[src/rtl/paddle_if.sv]
// Paddle controller bus: player/AI inputs and registered paddle outputs.
// The game side drives requests; the controller returns position and status.
interface paddle_if #(
   parameter int COORD_W = 10
);
   logic               mode;
   logic               up;
   logic               down;
   logic [COORD_W-1:0] ball_y;
   logic               freeze;
   logic [COORD_W-1:0] x;
   logic [COORD_W-1:0] y;
   logic [3:0]         speed;
   logic               moving;
   logic               at_top;
   logic               at_bottom;

   modport master (
      output mode, up, down, ball_y, freeze,
      input  x, y, speed, moving, at_top, at_bottom
   );

   modport slave (
      input  mode, up, down, ball_y, freeze,
      output x, y, speed, moving, at_top, at_bottom
   );
endinterface

[src/rtl/paddle_ctrl.sv]
// Paddle position controller: manual or ball-tracking motion with
// stepped acceleration, screen-limit clamping and a freeze hold.
module paddle_ctrl #(
   parameter int COORD_W     = 10,
   parameter int POS_X       = 20,
   parameter int POS_Y       = 200,
   parameter int Y_MIN       = 0,
   parameter int Y_MAX       = 280,
   parameter int MAX_SPEED   = 4,
   parameter int ACCEL_DIV   = 8,
   parameter int AI_DEADBAND = 4
) (
   input logic   game_clk,
   input logic   rst,
   paddle_if.slave pif
);
   typedef enum logic [1:0] {IDLE, ACCEL, CRUISE} state_t;
   typedef enum logic [1:0] {REQ_NONE, REQ_UP, REQ_DOWN} req_t;

   localparam int CNT_W = (ACCEL_DIV < 2) ? 1 : $clog2(ACCEL_DIV + 1);
   localparam int EW    = COORD_W + 1;

   localparam logic [COORD_W-1:0] YMIN_C = COORD_W'(Y_MIN);
   localparam logic [COORD_W-1:0] YMAX_C = COORD_W'(Y_MAX);
   localparam logic [3:0]         MAX_C  = 4'(MAX_SPEED);
   localparam logic [CNT_W-1:0]   DIV_C  = CNT_W'(ACCEL_DIV);
   localparam logic [EW-1:0]      DB_C   = EW'(AI_DEADBAND);

   state_t             state_q, state_d;
   logic               dir_q, dir_d;
   logic [3:0]         spd_q, spd_d;
   logic [CNT_W-1:0]   cnt_q, cnt_d;
   logic [COORD_W-1:0] y_q, y_d, x_q;
   req_t               req;
   logic               at_lim;
   logic               req_dn;
   logic [EW-1:0]      y_e, b_e, step_e;

   assign y_e    = {1'b0, y_q};
   assign b_e    = {1'b0, pif.ball_y};
   assign req_dn = (req == REQ_DOWN);

   // Extra coordinate bit keeps the deadband sums from wrapping
   always_comb begin
      req = REQ_NONE;
      if (!pif.mode) begin
         if (pif.up)
            req = REQ_UP;
         else if (pif.down)
            req = REQ_DOWN;
      end else begin
         if (b_e + DB_C < y_e)
            req = REQ_UP;
         else if (b_e > y_e + DB_C)
            req = REQ_DOWN;
      end
   end

   assign at_lim = ((req == REQ_UP) && (y_q == YMIN_C)) ||
                   ((req == REQ_DOWN) && (y_q == YMAX_C));

   always_comb begin
      state_d = state_q;
      dir_d   = dir_q;
      spd_d   = spd_q;
      cnt_d   = cnt_q;
      y_d     = y_q;
      step_e  = '0;
      if (!pif.freeze) begin
         if (req == REQ_NONE || at_lim) begin
            state_d = IDLE;
            spd_d   = 4'd0;
            cnt_d   = '0;
         end else if (state_q == IDLE || req_dn != dir_q) begin
            dir_d   = req_dn;
            spd_d   = 4'd1;
            cnt_d   = CNT_W'(1);
            state_d = (MAX_SPEED == 1) ? CRUISE : ACCEL;
         end else if (state_q == ACCEL) begin
            if (cnt_q == DIV_C) begin
               spd_d = spd_q + 4'd1;
               cnt_d = CNT_W'(1);
               if (spd_q + 4'd1 == MAX_C)
                  state_d = CRUISE;
            end else begin
               cnt_d = cnt_q + CNT_W'(1);
            end
         end else begin
            spd_d = MAX_C;
         end

         step_e = EW'(spd_d);
         if (state_d != IDLE) begin
            if (!req_dn) begin
               if (y_e - EW'(Y_MIN) < step_e)
                  y_d = YMIN_C;
               else
                  y_d = y_q - COORD_W'(spd_d);
            end else begin
               if (EW'(Y_MAX) - y_e < step_e)
                  y_d = YMAX_C;
               else
                  y_d = y_q + COORD_W'(spd_d);
            end
         end
      end
   end

   always_ff @(posedge game_clk) begin
      if (rst) begin
         state_q <= IDLE;
         dir_q   <= 1'b0;
         spd_q   <= 4'd0;
         cnt_q   <= '0;
         y_q     <= COORD_W'(POS_Y);
         x_q     <= COORD_W'(POS_X);
      end else begin
         state_q <= state_d;
         dir_q   <= dir_d;
         spd_q   <= spd_d;
         cnt_q   <= cnt_d;
         y_q     <= y_d;
         x_q     <= x_q;
      end
   end

   assign pif.x         = x_q;
   assign pif.y         = y_q;
   assign pif.speed     = spd_q;
   assign pif.moving    = (state_q != IDLE);
   assign pif.at_top    = (y_q == YMIN_C);
   assign pif.at_bottom = (y_q == YMAX_C);
endmodule

[src/flat_wrapper.sv]
// flat-port wrapper written by rule: the top's interface ports become plain ports
module paddle_ctrl_flat 
#(
   parameter int COORD_W     = 10,
   parameter int POS_X       = 20,
   parameter int POS_Y       = 200,
   parameter int Y_MIN       = 0,
   parameter int Y_MAX       = 280,
   parameter int MAX_SPEED   = 4,
   parameter int ACCEL_DIV   = 8,
   parameter int AI_DEADBAND = 4
)
  (game_clk, rst, pif_mode, pif_up, pif_down, pif_ball_y, pif_freeze, pif_x, pif_y, pif_speed, pif_moving, pif_at_top, pif_at_bottom);
  paddle_if #(.COORD_W(COORD_W)) pif_i ();
  input logic game_clk;
  input logic rst;
  input wire logic [$bits(pif_i.mode)-1:0] pif_mode;
  input wire logic [$bits(pif_i.up)-1:0] pif_up;
  input wire logic [$bits(pif_i.down)-1:0] pif_down;
  input wire logic [$bits(pif_i.ball_y)-1:0] pif_ball_y;
  input wire logic [$bits(pif_i.freeze)-1:0] pif_freeze;
  output wire logic [$bits(pif_i.x)-1:0] pif_x;
  output wire logic [$bits(pif_i.y)-1:0] pif_y;
  output wire logic [$bits(pif_i.speed)-1:0] pif_speed;
  output wire logic [$bits(pif_i.moving)-1:0] pif_moving;
  output wire logic [$bits(pif_i.at_top)-1:0] pif_at_top;
  output wire logic [$bits(pif_i.at_bottom)-1:0] pif_at_bottom;
  assign pif_i.mode = pif_mode;
  assign pif_i.up = pif_up;
  assign pif_i.down = pif_down;
  assign pif_i.ball_y = pif_ball_y;
  assign pif_i.freeze = pif_freeze;
  assign pif_x = pif_i.x;
  assign pif_y = pif_i.y;
  assign pif_speed = pif_i.speed;
  assign pif_moving = pif_i.moving;
  assign pif_at_top = pif_i.at_top;
  assign pif_at_bottom = pif_i.at_bottom;
  paddle_ctrl #(.COORD_W(COORD_W), .POS_X(POS_X), .POS_Y(POS_Y), .Y_MIN(Y_MIN), .Y_MAX(Y_MAX), .MAX_SPEED(MAX_SPEED), .ACCEL_DIV(ACCEL_DIV), .AI_DEADBAND(AI_DEADBAND)) u_core (.game_clk(game_clk), .rst(rst), .pif(pif_i));
endmodule
[config.mk]
export PLATFORM = asap7
export DESIGN_NAME = paddle_ctrl_flat
export DESIGN_NICKNAME = d
export VERILOG_FILES = /design/src/rtl/paddle_if.sv /design/src/rtl/paddle_ctrl.sv /design/src/flat_wrapper.sv
export SDC_FILE = /design/constraint.sdc
export NUM_CORES = 1
export LEC_CHECK = 0
export ABC_AREA = 0
export BUFFER_PORTS_ARGS = -buffer_cell BUFx2_ASAP7_75t_R
export CELL_PAD_IN_SITES_DETAIL_PLACEMENT = 1
export CELL_PAD_IN_SITES_GLOBAL_PLACEMENT = 1
export CORE_MARGIN = 0.5
export CORE_UTILIZATION = 49
export CORNER = TC
export DETAILED_ROUTE_END_ITERATION = 10
export GPL_ROUTABILITY_DRIVEN = 0
export HOLD_SLACK_MARGIN = 12.0
export PLACE_DENSITY = 0.95
export SETUP_SLACK_MARGIN = 50.0
export SKIP_LAST_GASP = 1
export SLEW_MARGIN = 20
export SYNTH_ARGS = -nofsm -noshare
export SYNTH_HDL_FRONTEND = slang
export SYNTH_SLANG_ARGS = --single-unit
[constraint.sdc]
# times in ps, capacitances in fF
create_clock -name game_clk -period 1530 [get_ports game_clk]
set_input_delay 76.5 -clock game_clk [delete_from_list [all_inputs] [get_ports game_clk]]
set_output_delay 76.5 -clock game_clk [all_outputs]
set_load 2 [all_outputs]
Word level (Yosys, flattened, before mapping)
Index checks and enable logic that the tools add are counted.
{"block": "classes", "eq_ne": 7, "n_addsub": 7, "n_bitwise": 2, "n_lt_le_gt_ge": 4, "mux": 23, "reduce_logical": 14}
{"op": "2-to-1 mux 4 bit", "count": 9}
{"op": "2-to-1 mux 10 bit", "count": 3}
{"op": "adder 10 x 3 -> 11 bit (second input constant)", "count": 2}
{"op": "2-to-1 mux 2 bit", "count": 11}
{"op": "> comparator 10 x 11 -> 1 bit", "count": 1}
{"op": "less-than comparator 11 x 10 -> 1 bit", "count": 1}
{"op": "less-than comparator 11 x 4 -> 1 bit", "count": 1}
{"op": "subtractor 9 x 10 -> 11 bit (first input constant)", "count": 1}
{"op": "adder 10 x 4 -> 10 bit", "count": 1}
{"op": "equality test 10 x 9 -> 1 bit (second input constant)", "count": 1}
{"op": "zero test 10 bit", "count": 1}
{"op": "less-than comparator 10 x 4 -> 1 bit", "count": 1}
{"op": "subtractor 10 x 4 -> 10 bit", "count": 1}
{"op": "adder 4 x 1 -> 4 bit (second input constant)", "count": 2}
{"op": "equality test 2 x 1 -> 1 bit (second input constant)", "count": 2}
{"op": "equality test 4 x 3 -> 1 bit (second input constant)", "count": 1}
{"op": "equality test 4 bit (second input constant)", "count": 1}
{"op": "zero test 2 bit", "count": 2}
{"op": "AND reduction 2 bit", "count": 2}
{"op": "nonzero test 2 bit", "count": 2}
{"op": "logical OR 1 bit", "count": 3}
{"op": "AND reduction 3 bit", "count": 1}
{"op": "nonzero test 3 bit", "count": 1}
{"op": "equality test 2 bit (second input constant)", "count": 1}
{"op": "other kinds (3)", "count": 5}
{"block": "totals", "out_inout_bits": 27, "register_bits": 21, "wordCells": 62, "in_bits": 16}

Logic depth before layout (Yosys ltp)
Gate-level depths: netlist (run 1).
{"block": "logic_depth", "depth_word": 14, "mapped_depth": 22, "mapped_depth_nobuf": 19}

Worst setup path before layout (run 1)
Ideal clock, no wire load.
{"block": "synth_path", "path_kind": "reg2reg", "start": "register u_core.y_q[4] (netlist: u_core.pif.y[4])", "end": "register u_core.y_q[8] (netlist: u_core.pif.y[8])", "arrival_ps": 661.2, "period_less_slack_ps": 682.7, "setup_ps": 21.4, "n_path_buf": 2, "path_stages_with_launch": 22, "t_required_ps": 1508.6, "slack_ps": 847.3, "cell_sequence": "DFFHQNx1 BUFx3 OR3x1 BUFx3 OR3x1 INVx1 FAx1 INVx1 OA211x2 AO22x2 OA211x2 OR3x2 OR3x1 INVx2 FAx1 INVx1 AND4x1 AO211x2 OAI21x1 OR4x1 OA21x2 AOI211x1"}
{"block": "synth_between", "elab_chain_len": 14, "word_cells_on_any_way": 33, "cone_classes": "4 x add/sub; 4 x order compare; 4 x eq/ne; 12 x mux; 9 x reduce/logical"}
{"element": "start: declaration", "line_no": "paddle_ctrl.sv:33", "rtl": "logic [COORD_W-1:0] y_q, y_d, x_q;"}
{"element": "start signal: assignment", "line_no": "paddle_ctrl.sv:115", "rtl": "y_q <= COORD_W'(POS_Y);"}
{"element": "start signal: assignment", "line_no": "paddle_ctrl.sv:122", "rtl": "y_q <= y_d;"}
{"element": "adder 10 x 3 -> 11 bit", "line_no": "paddle_ctrl.sv:54", "rtl": "else if (b_e > y_e + DB_C)"}
{"element": "> comparator 10 x 11 -> 1 bit", "line_no": "paddle_ctrl.sv:54"}
{"element": "2-to-1 mux 2 bit", "line_no": "paddle_ctrl.sv:54"}
{"element": "2-to-1 mux 2 bit", "line_no": "paddle_ctrl.sv:52", "rtl": "if (b_e + DB_C < y_e)"}
{"element": "2-to-1 mux 2 bit", "line_no": "paddle_ctrl.sv:46", "rtl": "if (!pif.mode) begin"}
{"element": "equality test 2 bit or equality test 2 x 1 -> 1 bit (tied branches)", "line_no": "paddle_ctrl.sv:41, paddle_ctrl.sv:60, paddle_ctrl.sv:59"}
{"element": "inequality test 1 bit (tied with other cells)", "line_no": "paddle_ctrl.sv:74", "rtl": "end else if (state_q == IDLE || req_dn != dir_q) begin"}
{"element": "logical OR 1 bit (on tied branches)", "line_no": "paddle_ctrl.sv:74, paddle_ctrl.sv:59"}
{"element": "2-to-1 mux 4 bit or logical OR 1 bit (tied branches)", "line_no": "paddle_ctrl.sv:74, paddle_ctrl.sv:70"}
{"element": "2-to-1 mux 4 bit", "line_no": "paddle_ctrl.sv:70", "rtl": "if (req == REQ_NONE || at_lim) begin"}
{"element": "2-to-1 mux 4 bit", "line_no": "paddle_ctrl.sv:69", "rtl": "if (!pif.freeze) begin"}
{"element": "subtractor 10 x 4 -> 10 bit (tied with other cells)", "line_no": "paddle_ctrl.sv:98", "rtl": "y_d = y_q - COORD_W'(spd_d);"}
{"element": "2-to-1 mux 10 bit (on tied branches)", "line_no": "paddle_ctrl.sv:95, paddle_ctrl.sv:100"}
{"element": "2-to-1 mux 10 bit", "line_no": "paddle_ctrl.sv:94", "rtl": "if (!req_dn) begin"}
Several ways; a longest one is shown, not always the timed one. The select of a mux whose other input is x is not followed.
A chain may end at the register's enable or synchronous reset.

Final worst setup path (run 1)
{"block": "layout_path", "start": "register u_core.y_q[3] (netlist: u_core.pif.y[3])", "end": "register u_core.y_q[8] (netlist: u_core.pif.y[8])"}
Same word-level chain as after synthesis.

==> results of run 1 <==
## per-stage QoR
stage | cells | setup WS (ps)
2_1_floorplan | 386 | 847.3
3_3_place_gp | 449 | 761.5
3_5_place_dp | 449 | 748.2
4_1_cts | 453 | 740.9
5_1_grt | 453 | 711.0
6_report | 453 | 735.4
## logic make-up (layout without fill, tap and decap cells)
family	Yosys count	after routing
simple gates	128	128
compound gates	106	106
buf+inv	78	77
xor+xnor	28	28
flops	21	21
fa+ha+maj	15	15
other cells	2	10
## metal layers
layer	vias up	global-route usage, %
M7	-	0
M6	0	0
M5	0	2.918
M4	34	1.499
M3	207	24.86
M2	2005	24.64
M1	1338	-
## flip-flops by register name, indices dropped and copies added, names as in the netlist
signal,cells
u_core.pif.y,10
u_core.pif.speed,4
u_core.state_q,2
u_core.dir_q,1
u_core.cnt_q,4
## how the worst min path moves through the flow
| stage | from | end | slack (ps) | cells after the start |
|---|---|---|---|---|
| after CTS | rst | u_core.dir_q$_SDFFE_PP0P_ | 49 | 2 |
| after global placement | u_core.cnt_q[3]$_SDFFE_PP0P_ | u_core.cnt_q[3]$_SDFFE_PP0P_ | 78 | 2 |
| after floorplan | u_core.dir_q$_SDFFE_PP0P_ | u_core.dir_q$_SDFFE_PP0P_ | 74 | 2 |
| after detailed placement | u_core.dir_q$_SDFFE_PP0P_ | u_core.dir_q$_SDFFE_PP0P_ | 81 | 2 |
| after global routing | rst | u_core.dir_q$_SDFFE_PP0P_ | 50 | 2 |
| final | rst | u_core.dir_q$_SDFFE_PP0P_ | 49 | 2 |
## where the power goes
group / switching [W] / internal, W / leakage [nW]
clock: 0.00000565 / 0.00000477 / 0.512
combinational: 0.0000131 / 0.0000137 / 32.3
sequential: 0.00000260 / 0.0000172 / 4.64
total: 0.0000214 / 0.0000357 / 37.4
## area by class of cell
class / count / area share (%)
Inverter: 41 / 4.068
Sequential cell: 21 / 13.67
Clock buffer: 4 / 0.9437
Timing Repair Buffer: 32 / 5.207
Tie cell: 10 / 0.9762
Tap cell: 68 / 4.426
Multi-Input combinational cell: 277 / 70.71
## cell usage in the layout, fill, tap and decap left out, types with 3 or more instances in the layout
cell and count:
INVx1 39, NAND2x1 13, OA22x2 3, AO21x1 26, AND5x1 5, FAx1 3, AO31x2 3, OAI21x1 6
OA21x2 23, XNOR2x2 17, AND2x2 20, OR3x1 22, NOR2x1 13, BUFx2 35, XOR2x2 10, NOR3x1 4
OA211x2 14, TIELOx1 8, AND3x1 16, OR4x1 10, MAJx2 12, OR5x1 4, OR2x2 10, AOI21x1 7
AO221x1 7, AND4x1 9, DFFHQNx1 21, AOI211x1 3
==> metrics.yaml, run 1 <==
detailed_routing:
  m3WireLength_um: 520
  dr_wl_m4_um: 63
  top_layer: "M5"
  vias_per_cell: 7.912
  routedWlPerCell_um: 2.157
  wirelength_um: 977
  drc_errors: 0
  wl_m2_um: 366
  dr.pass1.iters: 4
  vias: 3584
  antenna_left: 0
  drt_iter0_drc: 126
placed_design:
  io_buffers: 32
  place_area_um2: 44.38
  place_hpwl_um: 752.4
cts:
  numCtsBuffers: 3
  clockBufferDepth: 2
  hold_buffers: 0
  htreeDepth: 1
  cts_sinks: 21
  cts-root-buf: "BUFx2"
  cts_tree: "built"
  clock_latency_ps: 51
  cts_resized: 0
  clk_pin_slew_worst_paths_ps: 41
  cts_setup_buffers: 0
critical_path:
  path_cells: "OR3x1 > OR3x1 > INVx1 > FAx1 > INVx1 > OA211x2 > AO22x2 > OA211x2 > OR3x2 > OR3x1 > INVx2 > FAx1 > INVx1 > AND4x1 > AO211x2 > OAI21x1 > OR4x1 > OA21x2 > AOI211x1"
  crit_family: "simple AND/OR/NAND/NOR gates"
  slowest_stage: "DFFHQNx1"
  crit_type: "flop to flop"
  worstPathArrival_ps: 834
  rrSetupSlack_ps: 735
  rr_startpoint: "u_core.pif.y[3]$_SDFFE_PP1P_"
  crit_start: "u_core.pif.y[3]$_SDFFE_PP1P_"
  cpPeakStageDelay_ps: 130
  cp-start-kind: "flop"
  worstSetupEndpoint: "u_core.pif.y[8]$_SDFFE_PP0P_"
  path_buf_inv: 4
  timing.rr.end: "u_core.pif.y[8]$_SDFFE_PP0P_"
  end_kind: "flop"
  worstRegToRegCells: 19
  cp_max_fo: 25
  cp.depth: 19
  cp_data_required_time_ps: 1569
grt:
  gr-total-overflow: 0
  grt_pass1_wl_mm: 1.588
  grt_use_total_pct: 11.27
  grt_max_degree: 26
  grt_pass1_vias: 3413
die:
  die_height_um: 10.31
  start_util_pct: 50.15
  rows: 34
  ios: 43
  coreArea_um2: 84.77
  die_area_um2: 106.4
  die_w_um: 10.31
sta:
  fin_crit_sh_pct: 51.94
  max_slew_margin_pct: 39.41
  maxClockFrequency_ghz: 1.258
  whs_ps: 49.20
  worst_pin_slew_ps: 193.9
  finalClockSkew_ps: 4.781
  finalCriticalPeriod_ps: 794.6
  hold_violations: 0
  fin_tns_setup_ps: 0
  slew_viol_final: 0
  setup_viol: 0
  rsz0062_at_grt: "false"
layout:
  fill_cells: 626
  syn_to_final_growth_pct: 5.385
  final_nets: 405
  drive_gt1_share_pct: 41.82
  ff_latch_area_um2: 6.124
  finish.utilization_pct: 52.86
  multi_input_area_um2: 31.68
  antenna_cells: 0
  fin_area_um2: 44.80
pwr:
  p_leak_nw: 37.44
  finalPower_w: 0.00005716
  power_per_cell_area_nw_per_um2: 1276
  ir_drop_v: 0.0004969
yosys:
  synth_area_leaders: "DFFHQNx1, XNOR2x2, BUFx2"
  seq_area_frac_synth_pct: 14.40
  synth_most_common_cell: "INVx1"
  synth_fa_ha_area_share_pct: 5.144
  yosysUniqueCellTypes: 42
  ys_warn_count: 1
  synthSimpleGateAreaFrac_pct: 28.36
  netlist_instances: 378
  synth_ff_type: "DFFHQNx1"
  synth_common_cells: "INVx1, BUFx2, AO21x1, OA21x2, OR3x1"
  synth_comb_area_leader: "compound AO/OA/AOI/OAI gates"
  yosysTopAreaCellShare_pct: 14.40
  postSynth.asyncResetShare_pct: 0
  synth-xor-area-share_pct: 10.60
  ys_ff_latch: 21
  synth_compound_area_share_pct: 30.42
  synth_top_area_cell: "DFFHQNx1"
  synth_area_per_cell_um2: 0.1125
  syn-cell-area_um2: 42.52
run:
  maxCapViolations: 0
min_path:
  hp-class: "input port to flop"
run_status:
  outcome: "completed"
Power figures use the tool's default switching activity.
==> run 2, diff against run 1 <==
Settings changed: CORE_UTILIZATION 49 to 41, PLACE_DENSITY 0.95 to 0.88.
Clock period 1530 ps to 650 ps, I/O delays scaled along.
==> metrics.yaml, run 2 (synthesis results as in run 1) <==
run_status:
  outcome: "completed"  # unchanged
die:
  start_util_pct: 42.14  # was 50.15%
  die_w_um: 11.18  # was 10.31 um
  die_height_um: 11.18  # was 10.31 um
  ios: 43  # unchanged
  coreArea_um2: 100.9  # was 84.77 um2
  rows: 37  # was 34
  die_area_um2: 125.1  # was 106.4 um2
sta:
  hold_violations: 0  # unchanged
  setup_viol: 0  # unchanged
  worst_pin_slew_ps: 117.7  # was 193.9 ps
  fin_tns_setup_ps: 0  # unchanged
  max_slew_margin_pct: 63.22  # was 39.41%
  finalClockSkew_ps: 3.825  # was 4.781 ps
  maxClockFrequency_ghz: 1.568  # was 1.258 GHz
  whs_ps: 20.75  # was 49.20 ps
  finalCriticalPeriod_ps: 637.6  # was 794.6 ps
  fin_crit_sh_pct: 98.10  # was 51.94%
  rsz0062_at_grt: "true"  # was false
  slew_viol_final: 0  # unchanged
detailed_routing:
  drc_errors: 0  # unchanged
  dr.pass1.iters: 4  # unchanged
  vias: 3693  # was 3,584
  routedWlPerCell_um: 2.045  # was 2.157 um
  vias_per_cell: 7.284  # was 7.912
  drt_iter0_drc: 98  # was 126
  wirelength_mm: 1.037  # was 977 um
  antenna_left: 0  # unchanged
layout:
  syn_to_final_growth_pct: 16.98  # was 5.385%
  layout_common_cells: "BUFx3, INVx1, BUFx2"  # was INVx1, BUFx2, AO21x1
  antenna_cells: 0  # unchanged
  fin_area_um2: 49.73  # was 44.80 um2
  largest_register_ffs: 10  # unchanged
  drive_gt1_share_pct: 48.96  # was 41.82%
  final_common_cell: "BUFx3"  # was INVx1
  final_nets: 453  # was 405
  multi_input_area_um2: 32.00  # was 31.68 um2
  layout.cells.non_filler: 507  # was 453
  fill_cells: 725  # was 626
  ff_latch_area_um2: 6.124  # unchanged
cts:
  clock_latency_ps: 49  # was 51 ps
  cts_sinks: 21  # unchanged
  clk_pin_slew_worst_paths_ps: 40  # was 41 ps
  clockBufferDepth: 2  # unchanged
  cts_tree: "built"  # unchanged
  htreeDepth: 1  # unchanged
  numCtsBuffers: 3  # unchanged
  cts-root-buf: "BUFx2"  # unchanged
critical_path:
  crit_type: "flop to flop"  # unchanged
  cp-start-kind: "flop"  # unchanged
  end_kind: "flop"  # unchanged
  cp_max_fo: 5  # was 25
  cp_data_required_time_ps: 689  # was 1569 ps
  worstPathArrival_ps: 676  # was 834 ps
  crit_start: "u_core.pif.y[5]$_SDFFE_PP0P_"  # was u_core.pif.y[3]$_SDFFE_PP1P_
  rr_startpoint: "u_core.pif.y[5]$_SDFFE_PP0P_"  # was u_core.pif.y[3]$_SDFFE_PP1P_
pwr:
  power_per_cell_area_nw_per_um2: 2866  # was 1276 nW/um2
  ir_drop_v: 0.0008469  # was 0.0004969 V
  p_leak_nw: 46.55  # was 37.44 nW
grt:
  grt_pass1_wl_mm: 1.643  # was 1.588 mm
  grt_max_degree: 16  # was 26
  gr-total-overflow: 0  # unchanged
  grt_use_total_pct: 10.03  # was 11.27%
  grt_pass1_vias: 3489  # was 3,413
placed_design:
  placedCellCount: 477  # was 449
  place_area_um2: 46.66  # was 44.38 um2
  io_buffers: 32  # unchanged
  place_hpwl_um: 791.1  # was 752.4 um
min_path:
  hp-class: "input port to flop"  # unchanged
  min_from: "rst"  # unchanged
run:
  maxCapViolations: 0  # unchanged
run 2: final timing paths:
path	depth (start not counted)	endpoint	slack, ps
hold / removal	3	u_core.dir_q$_SDFFE_PP0P_	21
setup / recovery	19	u_core.pif.y[8]$_SDFFE_PP0P_	12
hold reg to reg	2	u_core.dir_q$_SDFFE_PP0P_	81
setup reg to reg	19	u_core.pif.y[8]$_SDFFE_PP0P_	12
run 2: cell type report:
type | instances | area share [%]
well taps | 74 | 4.339
clock buffers | 4 | 0.8502
flip-flops and latches | 21 | 12.31
multi-input cells | 277 | 64.35
tie cells | 10 | 0.8795
repair buffers | 80 | 13.57
inverters | 41 | 3.694
run 2: metrics by stage:
stage / util [%] / total power, W / setup slack, ps
floorplan: - / 0.0001058 / -24.78
global placement: 46.25 / 0.0001135 / 4.249
detailed placement: 46.25 / 0.0001143 / -11.76
CTS: 48.45 / 0.0001409 / 15.20
global route: 49.30 / 0.0001469 / -3.386
finish: 49.30 / 0.0001425 / 12.38
run 2: power by group:
| part | leakage [nW] | internal, W | switching, W | total (W) |
|---|---|---|---|---|
| Sequential | 4.64 | 0.0000406 | 0.00000158 | 0.0000421 |
| Combinational | 41.4 | 0.0000388 | 0.0000372 | 0.0000761 |
| Clock | 0.512 | 0.0000112 | 0.0000130 | 0.0000243 |
run 2: metal layers:
layer	up-vias	global-route usage, %	wire length, um
M1	1432	-	-
M2	2059	22.64	389
M3	176	22.43	556
M4	26	1.562	76
M5	0	1.278	14
M6	0	0	0
M7	-	0	0
run 2: worst max-delay path, stage by stage (launching register included):
cell,delay (ps)
DFFHQNx1,64
BUFx6f,24
OR4x1,40
XNOR2x2,31
XOR2x2,35
AND5x1,42
AO22x2,28
BUFx3,23
NOR3x2,17
OR3x2,43
OR3x1,39
INVx2,15
FAx1,23
INVx1,21
AND4x1,33
AO211x2,30
OAI21x1,22
OR4x1,50
OA21x2,28
AOI211x1,14
run 2: what timing repair did:
item,CTS,global route
hold endpoints to repair,2,0
setup buffers,19,6
hold buffers,1,0
resized for setup,0,4
setup endpoints to repair,10,10
pin swaps,17,8
==> run 3, diff against run 2 <==
Settings changed: CORE_UTILIZATION 41 to 49, PLACE_DENSITY 0.88 to 0.95.
Clock period 650 ps to 820 ps, I/O delays scaled along.
==> metrics.yaml, run 3 (synthesis results as in run 1) <==
run_status:
  outcome: "completed"  # unchanged
min_path:
  whs_path_depth: 2  # was 3
  worstHoldEndpoint: "u_core.dir_q$_SDFFE_PP0P_"  # unchanged
  min_from: "rst"  # unchanged
  hp-class: "input port to flop"  # unchanged
layout:
  final_common_cell: "INVx1"  # was BUFx3
  syn_to_final_growth_pct: 6.208  # was 16.98%
  antenna_cells: 0  # unchanged
  fin_area_um2: 45.15  # was 49.73 um2
  layout_common_cells: "INVx1, BUFx2, AO21x1"  # was BUFx3, INVx1, BUFx2
  drive_gt1_share_pct: 42.42  # was 48.96%
  final_nets: 409  # was 453
  largest_register_ffs: 10  # unchanged
sta:
  hold_violations: 0  # unchanged
  max_slew_margin_pct: 63.56  # was 63.22%
  maxClockFrequency_ghz: 1.342  # was 1.568 GHz
  slew_viol_final: 0  # unchanged
  worst_pin_slew_ps: 116.6  # was 117.7 ps
  finalCriticalPeriod_ps: 745.1  # was 637.6 ps
  fin_tns_setup_ps: 0  # unchanged
  rsz0062_at_grt: "false"  # was true
  setup_viol: 0  # unchanged
  finalClockSkew_ps: 4.602  # was 3.825 ps
  fin_crit_sh_pct: 90.87  # was 98.10%
cts:
  clk_pin_slew_worst_paths_ps: 41  # was 40 ps
  clockBufferDepth: 2  # unchanged
  cts_sinks: 21  # unchanged
  cts-root-buf: "BUFx2"  # unchanged
  htreeDepth: 1  # unchanged
  hold_buffers: 0  # was 1
  cts_tree: "built"  # unchanged
  cts_setup_buffers: 0  # was 19
  cts_resized: 0  # unchanged
  clock_latency_ps: 51  # was 49 ps
  numCtsBuffers: 3  # unchanged
pwr:
  ir_drop_v: 0.0005761  # was 0.0008469 V
  p_leak_nw: 38.10  # was 46.55 nW
  power_per_cell_area_nw_per_um2: 2373  # was 2866 nW/um2
critical_path:
  cp-start-kind: "flop"  # unchanged
  path_buf_inv: 4  # unchanged
  cp_max_fo: 13  # was 5
  cpPeakStageDelay_ps: 100  # was 64 ps
  crit_type: "flop to flop"  # unchanged
  slowest_stage: "DFFHQNx1"  # unchanged
  cp.depth: 19  # unchanged
  crit_family: "simple AND/OR/NAND/NOR gates"  # unchanged
  crit_start: "u_core.pif.y[5]$_SDFFE_PP0P_"  # unchanged
  timing.rr.end: "u_core.pif.y[8]$_SDFFE_PP0P_"  # unchanged
  cp_data_required_time_ps: 860  # was 689 ps
  path_cells: "OR3x1 > OR3x1 > INVx1 > FAx1 > INVx1 > OA211x2 > AO22x2 > OA211x2 > OR3x2 > OR3x1 > INVx2 > FAx1 > INVx1 > AND4x1 > AO211x2 > OAI21x1 > OR4x1 > OA21x2 > AOI211x1"  # was BUFx6f > OR4x1 > XNOR2x2 > XOR2x2 > AND5x1 > AO22x2 > BUFx3 > NOR3x2 > OR3x2 > OR3x1 > INVx2 > FAx1 > INVx1 > AND4x1 > AO211x2 > OAI21x1 > OR4x1 > OA21x2 > AOI211x1
  end_kind: "flop"  # unchanged
  worstPathArrival_ps: 785  # was 676 ps
  worstRegToRegCells: 19  # unchanged
  rrSetupSlack_ps: 75  # was 12 ps
  rr_startpoint: "u_core.pif.y[5]$_SDFFE_PP0P_"  # unchanged
die:
  rows: 34  # was 37
  coreArea_um2: 84.77  # was 100.9 um2
  die_height_um: 10.31  # was 11.18 um
  ios: 43  # unchanged
  start_util_pct: 50.15  # was 42.14%
  die_w_um: 10.31  # was 11.18 um
  die_area_um2: 106.4  # was 125.1 um2
detailed_routing:
  drt_iter0_drc: 106  # was 98
  drc_errors: 0  # unchanged
  antenna_left: 0  # unchanged
  routedWlPerCell_um: 2.199  # was 2.045 um
  dr.pass1.iters: 4  # unchanged
  vias: 3553  # was 3,693
  wirelength_mm: 1.005  # was 1.037 mm
  vias_per_cell: 7.775  # was 7.284
grt:
  gr-total-overflow: 0  # unchanged
  grt_pass1_wl_mm: 1.638  # was 1.643 mm
  grt_use_total_pct: 11.59  # was 10.03%
  grt_max_degree: 25  # was 16
  grt_pass1_vias: 3456  # was 3,489
run:
  maxCapViolations: 0  # unchanged
placed_design:
  place_hpwl_um: 784.2  # was 791.1 um
  io_buffers: 32  # unchanged
  place_area_um2: 44.73  # was 46.66 um2
-- run 3: worst max-delay path by stage --
stage,end,slack [ps]
2_1_floorplan,u_core.pif.y[8]$_SDFFE_PP0P_,137
3_3_place_gp,u_core.pif.y[8]$_SDFFE_PP0P_,101
3_5_place_dp,u_core.pif.y[8]$_SDFFE_PP0P_,86
4_1_cts,u_core.pif.y[8]$_SDFFE_PP0P_,82
5_1_grt,u_core.pif.y[8]$_SDFFE_PP0P_,57
6_report,u_core.pif.y[8]$_SDFFE_PP0P_,75
-- run 3: final cells by class --
class / count / area [um2]
clock buffer: 4 / 0.4228
fill: 662 / 39.61
inverter: 41 / 1.823
multi-input combinational: 277 / 31.68
sequential: 21 / 6.124
tap: 68 / 1.983
tie: 10 / 0.4374
timing repair buffer: 36 / 2.683
-- run 3: stage by stage --
step                hold slack [ps]  utilization [%]  cells  setup slack (ps)    power, W
global placement              73.32            52.77    453             101.1  0.00008754
floorplan                     67.03                -    386             137.3  0.00008328
finish                        12.96            53.27    457             74.88   0.0001071
global route                  12.04            53.27    457             56.87   0.0001099
detailed placement            74.88            52.77    453             86.27  0.00008827
CTS                           12.71            53.27    457             82.15   0.0001067
-- run 3: power by group --
group | switching [W] | leakage (nW) | total (W) | internal, W
clock network | 0.0000107 | 0.512 | 0.0000196 | 0.00000890
registers | 0.00000230 | 4.64 | 0.0000345 | 0.0000322
logic | 0.0000271 | 32.9 | 0.0000531 | 0.0000260
total | 0.0000401 | 38.1 | 0.000107 | 0.0000670
-- run 3: metal layers --
| metal | routed length (um) | share of wire [%] | vias up | global-route usage [%] |
|---|---|---|---|---|
| M4 | 91 | 9.1 | 31 | 1.612 |
| M5 | 17 | 1.7 | 0 | 1.907 |
| M3 | 556 | 55 | 245 | 26.89 |
| M2 | 340 | 34 | 1930 | 24.60 |
| M7 | 0 | 0 | - | 0 |
| M1 | - | - | 1347 | - |
| M6 | 0 | 0 | 0 | 0 |
